File: src/rtl/fetch_pc_unit_pkg.sv
// Shared types and constants for the instruction-fetch PC sequencer.
package fetch_pc_unit_pkg;

   localparam int unsigned ADDR_W  = 32;
   localparam int unsigned INSTR_W = 32;

   localparam logic [ADDR_W-1:0] PC_STEP = 32'd4;

   // IDLE: nothing outstanding; BUSY: response will be kept;
   // DROP: response will be discarded (a redirect overtook it).
   typedef enum logic [1:0] {
      IDLE = 2'd0,
      BUSY = 2'd1,
      DROP = 2'd2
   } fetch_state_e;

endpackage : fetch_pc_unit_pkg

File: src/rtl/fetch_pc_unit.sv
// Instruction-fetch PC sequencer.
// Owns the fetch PC, keeps at most one request outstanding to instruction
// memory (req/ack), and holds the fetched word in a one-entry buffer for decode.
// Taken branches and jumps redirect fetch, flush younger work and cause any
// in-flight response to be discarded.
// Ports:
//   clk, rst_n                      clock, async active-low reset
//   br_valid/br_taken/br_offset/br_pc  branch resolution from execute
//   jmp_valid/jmp_target            jump resolution from execute
//   imem_req/imem_addr              fetch request toward instruction memory
//   imem_ack/imem_rdata             memory response
//   if_valid/if_instr/if_pc         buffered instruction toward decode
//   id_ready                        decode takes the buffer
//   flush                           kill younger instructions (combinational)
module fetch_pc_unit
   import fetch_pc_unit_pkg::*;
#(
   parameter logic [ADDR_W-1:0] RESET_PC = 32'h0000_0000
) (
   input  logic               clk,
   input  logic               rst_n,
   input  logic               br_valid,
   input  logic               br_taken,
   input  logic [ADDR_W-1:0]  br_offset,
   input  logic [ADDR_W-1:0]  br_pc,
   input  logic               jmp_valid,
   input  logic [ADDR_W-1:0]  jmp_target,
   output logic               imem_req,
   output logic [ADDR_W-1:0]  imem_addr,
   input  logic               imem_ack,
   input  logic [INSTR_W-1:0] imem_rdata,
   output logic               if_valid,
   output logic [INSTR_W-1:0] if_instr,
   output logic [ADDR_W-1:0]  if_pc,
   input  logic               id_ready,
   output logic               flush
);

   fetch_state_e        state_q, state_d;
   logic [ADDR_W-1:0]   pc_q, pc_d;
   logic [ADDR_W-1:0]   addr_q, addr_d;
   logic                if_valid_d;
   logic                load;
   logic [ADDR_W-1:0]   load_pc;
   logic                req_raw;
   logic                br_redirect;
   logic                redirect;
   logic                buf_free;
   logic [ADDR_W-1:0]   target;

   // Redirect decode; a taken branch wins over a simultaneous jump.
   always_comb begin
      br_redirect = br_valid & br_taken;
      redirect    = br_redirect | jmp_valid;
      target      = br_redirect ? (br_pc + PC_STEP + br_offset)
                                : (jmp_target & ~ADDR_W'(3));
      buf_free    = ~if_valid | id_ready;
      flush       = redirect & rst_n;
   end

   // Next-state, request and buffer-load decisions.
   always_comb begin
      state_d   = state_q;
      pc_d      = pc_q;
      addr_d    = addr_q;
      load      = 1'b0;
      load_pc   = pc_q;
      req_raw   = 1'b0;
      imem_addr = pc_q;

      unique case (state_q)
         IDLE: begin
            req_raw   = buf_free & ~redirect;
            imem_addr = pc_q;
            if (redirect) begin
               pc_d = target;
            end else if (req_raw) begin
               if (imem_ack) begin
                  load = 1'b1;
                  pc_d = pc_q + PC_STEP;
               end else begin
                  addr_d  = pc_q;
                  state_d = BUSY;
               end
            end
         end
         BUSY: begin
            req_raw   = 1'b1;
            imem_addr = addr_q;
            if (imem_ack) begin
               state_d = IDLE;
               if (redirect) begin
                  pc_d = target;
               end else begin
                  load    = 1'b1;
                  load_pc = addr_q;
                  pc_d    = addr_q + PC_STEP;
               end
            end else if (redirect) begin
               pc_d    = target;
               state_d = DROP;
            end
         end
         DROP: begin
            req_raw   = 1'b1;
            imem_addr = addr_q;
            if (redirect) begin
               pc_d = target;
            end
            if (imem_ack) begin
               state_d = IDLE;
            end
         end
         default: begin
            state_d = IDLE;
         end
      endcase

      imem_req = req_raw & rst_n;

      // Redirect always empties the buffer; otherwise refill beats drain.
      if (redirect) begin
         if_valid_d = 1'b0;
      end else if (load) begin
         if_valid_d = 1'b1;
      end else if (if_valid & id_ready) begin
         if_valid_d = 1'b0;
      end else begin
         if_valid_d = if_valid;
      end
   end

   // State, PC, latched address and instruction buffer.
   always_ff @(posedge clk or negedge rst_n) begin
      if (!rst_n) begin
         state_q  <= IDLE;
         pc_q     <= RESET_PC;
         addr_q   <= '0;
         if_valid <= 1'b0;
         if_instr <= '0;
         if_pc    <= '0;
      end else begin
         state_q  <= state_d;
         pc_q     <= pc_d;
         addr_q   <= addr_d;
         if_valid <= if_valid_d;
         if (load) begin
            if_instr <= imem_rdata;
            if_pc    <= load_pc;
         end
      end
   end

endmodule : fetch_pc_unit

File: config.mk
export PLATFORM = ihp-sg13g2
export DESIGN_NAME = fetch_pc_unit
export DESIGN_NICKNAME = d
export VERILOG_FILES = /design/src/rtl/fetch_pc_unit_pkg.sv /design/src/rtl/fetch_pc_unit.sv
export SDC_FILE = /design/constraint.sdc
export NUM_CORES = 1
export LEC_CHECK = 0
export BUFFER_PORTS_ARGS = -buffer_cell sg13g2_buf_2
export CORE_MARGIN = 20
export CORE_UTILIZATION = 25
export DETAILED_ROUTE_END_ITERATION = 10
export MAX_ROUTING_LAYER = Metal4
export PLACE_DENSITY = 0.4
export RECOVER_POWER = 50
export SKIP_CTS_REPAIR_TIMING = 1
export SYNTH_ARGS = -nofsm -noshare
export SYNTH_HDL_FRONTEND = slang
export SYNTH_SLANG_ARGS = --single-unit
export TNS_END_PERCENT = 50
File: constraint.sdc
create_clock -name clk -period 6 [get_ports clk]
set_clock_uncertainty 0.1 [all_clocks]
set_input_delay 0.3 -clock clk [delete_from_list [all_inputs] [get_ports clk]]
set_output_delay 0.3 -clock clk [all_outputs]
set_load 0.01 [all_outputs]
==> metrics.yaml, run 1 <==
status:
  status: "complete, but fails checks"
  violations: "max-fanout violations"
floorplan:
  fp.dieH_um: 320
  start_util_pct: 25.4
  dieArea_um2: 103000
  ios: 234
  rows: 73
  nWellTaps: 0
  die_w_um: 320
  fp.coreArea_um2: 77200
power:
  internal_power_w: 0.00314
  power_switching_w: 0.00112
  p_sw_share_pct: 26.4
  pwr-share-clk_pct: 37.4
  power.density_nw_per_um2: 183
  sequentialPowerShare_pct: 41.1
  p_comb_share_pct: 21.4
  ir_drop_v: 0.00587
  p_leak_nw: 3480
routing:
  wl_metal3_mm: 28.9
  wl_metal2_mm: 28.7
  drt_wl_total_mm: 58.5
  initialDrtViolationCount: 489
  wl_per_cell_um: 35.0
  vias: 10653
  dr_wl_metal4_um: 905
  ant_nets: 0
  drc: 0
  viasPerCell: 6.38
  drt_first_pass_iters: 4
layout:
  mostFrequentLayoutCells: "nand2_1 (199), buf_1 (172), buf_2 (163)"
  nNetsFinal: 1803
  drive_gt1_share_pct: 13.1
  final_common_cell: "nand2_1"
  antenna_cells: 0
  syn_to_final_growth_pct: 18.8
setup_path:
  critPathMaxStageDelay_ns: 0.51
  worstPathArrival_ns: 3.10
  worstPathRequired_ns: 6.05
  cp_top_family: "simple AND/OR/NAND/NOR gates"
  startpoint_type: "register"
  critPathBufInv: 0
  crit_path_max_fanout: 8
  crit_slowest_cell: "nand4_1"
  cp_cell_sequence: "and4_1 > nand4_1 > nor4_2 > nand3_1 > nor2_2 > nand4_1 > or3_1 > a21oi_1 > o21ai_1 > a221oi_1 > a21oi_1 > a22oi_1"
  path_class: "reg2reg"
  end_kind: "register"
timing:
  maxSlewViolCount: 0
  worst_pin_slew_ns: 0.550
  fmax_mhz: 328
  min_period_over_period_pct: 50.8
  slew_headroom_pct: 78.1
  fin_setup_tns_ns: 0
  rsz0062_at_grt: "false"
  timing.hold.ws_ns: 0.0999
  worst_slack_ns: 2.95
  layout_min_cycle_time_ns: 3.05
  setup_violations: 0
  hold_viol_final: 0
  drv_fanout: 1
synth:
  yosysUniqueCellTypes: 36
  synth_top_area_share_pct: 32.7
  ys_top_cells_by_area: "dfrbpq_1 (33%), mux2_1 (8.5%), nand2_1 (7.4%), xnor2_1 (7.0%), o21ai_1 (6.5%)"
  synth.net_count: 1574
  synth_area_um2: 19600
  syn_inst: 1439
  yosys.area.top_type: "dfrbpq_1"
  ys_ff_latch: 131
  ys.flop_type: "dfrbpq_1"
  seq_area_frac_synth_pct: 32.7
  yosysWarnings: 1
  avgSynthCellArea_um2: 13.6
clock_tree:
  cts_tree: "built"
  htree_levels: 5
  cts_root_buf: "buf_16"
  clock_tree.buffer_depth: 3
  cts_sinks: 131
  clk_pin_slew_worst_paths_ns: 0.02
  insertion_delay_ns: 0.29
  cts_buffers: 49
global_route:
  grt_start_max_net_pins: 17
  antenna_found_initial: 0
  grt_pass1_wl_mm: 85.1
  grt_pass1_vias: 11392
  grt_use_total_pct: 10.1
  grt-ovfl-total: 0
min_path:
  min_path_type: "in2reg"
placement:
  pre_cts_slack_ns: 2.99
  dpl.hpwl_mm: 48.3
  port_buffers: 231
  gp_congestion: 0.684
flow_run:
  drv_cap: 0
[Yosys cell counts (2+ instances only)]
library cell    n
nand2_1       199
o21ai_1       141
dfrbpq_1      131
buf_1         122
xnor2_1        95
mux2_1         92
a21oi_1        84
nor2_1         81
a22oi_1        72
inv_1          60
a221oi_1       46
xor2_1         41
nand3_1        40
nor3_1         38
and2_1         34
buf_2          25
a21o_1         20
nand4_1        17
nand2b_1       15
or2_1          15
nor2b_1        14
nor4_1         14
buf_4           8
and3_1          7
or3_1           6
and4_1          5
nand3b_1        5
or4_1           3
buf_8           2
[metal layers]
metal / up-vias / track usage (%) / part of all wire (%)
Metal5: - / - / 0
Metal4: 0 / 0 / 1.5
Metal3: 150 / 13.0 / 49
Metal2: 4978 / 16.6 / 49
Metal1: 5525 / - / -
[layout make-up]
cell class,instances,area (µm²)
clock buffers,49,2220
clock inverters,3,16.3
multi-input cells,1091,11600
inverters,60,327
flip-flops and latches,131,6420
fillers,5287,53900
repair buffers,335,2730
[worst paths after layout]
check	startpoint	end	slack (ns)	depth (start not counted)
setup / recovery	pc_q[4]$_DFFE_PN0P_	pc_q[26]$_DFFE_PN0P_	2.95	12
hold / removal	imem_rdata[19]	if_instr[19]$_DFFE_PN0P_	0.1	2
setup reg to reg	pc_q[4]$_DFFE_PN0P_	pc_q[26]$_DFFE_PN0P_	2.95	12
hold reg to reg	if_pc[1]$_DFFE_PN0P_	if_pc[1]$_DFFE_PN0P_	0.18	2
max in group asynchronous	rst_n	if_pc[23]$_DFFE_PN0P_	4.12	7
min in group asynchronous	rst_n	if_instr[4]$_DFFE_PN0P_	0.50	2
[cell families after synthesis]
kind of cell	after synthesis	synth area share, %
xor gates and xnor gates	136	10.1
muxes	92	8.50
AOI/OAI and AO/OA	364	19.1
DFF	131	32.7
buffers and inverters	217	8.16
and+or+nand+nor	499	21.5
[power groups by stage]
stage	combinational (W)	sequential (W)	clock, W
3_5_place_dp	0.000953	0.00177	0
2_1_floorplan	0.000645	0.00166	0
3_3_place_gp	0.000957	0.00176	0
5_1_grt	0.00103	0.00179	0.00165
4_1_cts	0.000959	0.00176	0.00160
6_report	0.000914	0.00175	0.00160
[flip-flops by register name, summed over array words and instances (netlist names)]
name and flops:
if_valid 1, if_pc 32, state_q 2, if_instr 32, addr_q 32, pc_q 32
[stage by stage]
| stage | util [%] | power, W | std cells | area [µm²] |
|---|---|---|---|---|
| floorplan | - | 0.00230 | 1439 | 19600 |
| global placement | 27.5 | 0.00272 | 1617 | 21200 |
| detailed placement | 27.5 | 0.00272 | 1617 | 21200 |
| CTS | 30.4 | 0.00432 | 1669 | 23500 |
| global route | 30.2 | 0.00446 | 1669 | 23300 |
| finish | 30.2 | 0.00426 | 1669 | 23300 |
(Power assumes the default switching activity.)
==> inputs of run 2 (changes only) <==
==> constraint.sdc (replaced) <==
create_clock -name clk -period 3.1 [get_ports clk]
set_clock_uncertainty 0.1 [all_clocks]
set_input_delay 0.155 -clock clk [delete_from_list [all_inputs] [get_ports clk]]
set_output_delay 0.155 -clock clk [all_outputs]
set_load 0.01 [all_outputs]
==> metrics.yaml, run 2 (same netlist as run 1, synthesis figures left out) <==
floorplan:
  rows: 73  # unchanged
  nWellTaps: 0  # unchanged
  start_util_pct: 25.4  # unchanged
  fp.dieH_um: 320  # unchanged
  die_w_um: 320  # unchanged
  fp.coreArea_um2: 77200  # unchanged
  ios: 234  # unchanged
  dieArea_um2: 103000  # unchanged
power:
  p_comb_share_pct: 21.8  # +0.4 points
  p_leak_nw: 3450  # -0.93%
  internal_power_w: 0.00610  # +94%
  power_switching_w: 0.00218  # +94%
  p_sw_share_pct: 26.3  # -0.046 points
  pwr-share-clk_pct: 37.3  # about the same
  ir_drop_v: 0.00627  # +6.7%
  power.density_nw_per_um2: 345  # +89%
  sequentialPowerShare_pct: 40.9  # -0.2 points
setup_path:
  path_class: "reg2reg"
  cp_top_family: "simple AND/OR/NAND/NOR gates"
  crit_slowest_cell: "nand4_1"
  crit_path_max_fanout: 8  # unchanged
  critPathMaxStageDelay_ns: 0.32  # -0.19 ns
  end_kind: "register"
  startpoint_type: "register"
  worstPathArrival_ns: 2.82  # -0.28 ns
  worstPathRequired_ns: 3.15  # -2.90 ns
  cp_cell_sequence: "and4_1 > nand4_1 > buf_1 > nor4_2 > nand3_1 > nor2_2 > nand4_1 > or3_1 > a21oi_1 > o21ai_1 > a221oi_1 > a21oi_1 > a22oi_1"
  critPathBufInv: 1  # +1
flow_run:
  drv_cap: 0  # unchanged
global_route:
  grt_pass1_wl_mm: 85.1  # about the same
  grt-ovfl-total: 0  # unchanged
  grt_pass1_vias: 11364  # -0.25%
  grt_start_max_net_pins: 17  # unchanged
  antenna_found_initial: 0  # unchanged
  grt_use_total_pct: 10.1  # +0.013 points
clock_tree:
  cts_root_buf: "buf_16"
  clock_tree.buffer_depth: 3  # unchanged
  cts_sinks: 131  # unchanged
  cts_tree: "built"
  clk_pin_slew_worst_paths_ns: 0.02  # about the same
  cts_buffers: 49  # unchanged
  htree_levels: 5  # unchanged
  insertion_delay_ns: 0.29  # about the same
routing:
  drt_wl_total_mm: 59.0  # +0.89%
  viasPerCell: 6.30  # -1.3%
  wl_per_cell_um: 34.3  # -2.1%
  initialDrtViolationCount: 534  # +9.2%
  drt_first_pass_iters: 4  # unchanged
  vias: 10833  # +1.7%
  drc: 0  # unchanged
  ant_nets: 0  # unchanged
layout:
  fin_cells: 1720  # +3.1%
  syn_to_final_growth_pct: 22.3
  antenna_cells: 0  # unchanged
  fin_area_um2: 24000  # +3.0%
  drive_gt1_share_pct: 13.1  # -0.040 points
  mostFrequentLayoutCells: "nand2_1 (199), buf_1 (182), buf_2 (169)"
  final_common_cell: "nand2_1"
  nNetsFinal: 1854  # +2.8%
timing:
  slew_headroom_pct: 82.6  # +4.5 points
  drv_fanout: 1  # unchanged
  rsz0062_at_grt: "false"
  fmax_mhz: 361  # +10%
  setup_violations: 0  # unchanged
  timing.hold.ws_ns: 0.0317  # -0.0682 ns
  maxSlewViolCount: 0  # unchanged
  fin_setup_tns_ns: 0  # unchanged
  hold_viol_final: 0  # unchanged
  worst_pin_slew_ns: 0.436  # -0.114 ns
  layout_min_cycle_time_ns: 2.77  # -0.277 ns
  min_period_over_period_pct: 89.4  # +39 points
placement:
  dpl.hpwl_mm: 48.5  # +0.49%
  post-place-cells: 1633  # +0.99%
  port_buffers: 231  # unchanged
  placed_area_um2: 21300  # +0.60%
  gp_congestion: 0.689  # +0.72%
status:
  violations: "max-fanout violations"
  status: "complete, but fails checks"
min_path:
  min_path_type: "in2reg"
[run 2: cell count changes in the layout (fill, tap and decap cells not counted), sizes merged]
| cell | previous run | this run |
|---|---|---|
| dlygate4sd3 | 0 | 35 |
| buf | 384 | 400 |
[run 2: layer usage]
metal,track usage [%],routed length [µm],up-vias
Metal5,-,0,-
Metal4,0,914,0
Metal3,12.9,28800,151
Metal2,16.7,29200,5041
Metal1,-,-,5641
[run 2: tightest hold or removal path, stage by stage]
cell      delay [ns]
buf_2           0.05
a221oi_1        0.07
o21ai_1         0.08
[run 2: worst paths after layout]
check	from	endpoint	slack, ns	cells after the start
worst max register to register	pc_q[3]$_DFFE_PN0P_	pc_q[26]$_DFFE_PN0P_	0.33	13
min in group asynchronous	rst_n	if_instr[7]$_DFFE_PN0P_	0.46	2
worst max-delay path	pc_q[3]$_DFFE_PN0P_	pc_q[26]$_DFFE_PN0P_	0.33	13
worst min-delay path	jmp_target[17]	pc_q[17]$_DFFE_PN0P_	0.03	3
worst min register to register	if_pc[17]$_DFFE_PN0P_	if_pc[17]$_DFFE_PN0P_	0.18	2
max in group asynchronous	rst_n	if_pc[29]$_DFFE_PN0P_	1.48	6
[run 2: through the flow]
| step | util, % | power, W | worst slack [ns] |
|---|---|---|---|
| finish | 31.1 | 0.00828 | 0.330 |
| global route | 31.1 | 0.00867 | 0.0321 |
| CTS | 30.5 | 0.00837 | 0.330 |
| detailed placement | 27.6 | 0.00527 | 0.344 |
| global placement | 27.6 | 0.00527 | 0.393 |
| floorplan | - | 0.00446 | 0.878 |
[run 2: final cells by class]
class / instances / area [µm²]
inverter: 60 / 327
fill: 5261 / 53200
clock inverter: 3 / 16.3
sequential: 131 / 6420
multi-input combinational: 1091 / 11600
timing repair buffer: 386 / 3430
clock buffer: 49 / 2220
[run 2: power by group through the flow]
stage	clock network [W]	logic [W]	registers [W]
global placement	0	0.00187	0.00340
CTS	0.00310	0.00187	0.00340
detailed placement	0	0.00186	0.00341
finish	0.00309	0.00180	0.00339
floorplan	0	0.00125	0.00321
global route	0.00320	0.00202	0.00345
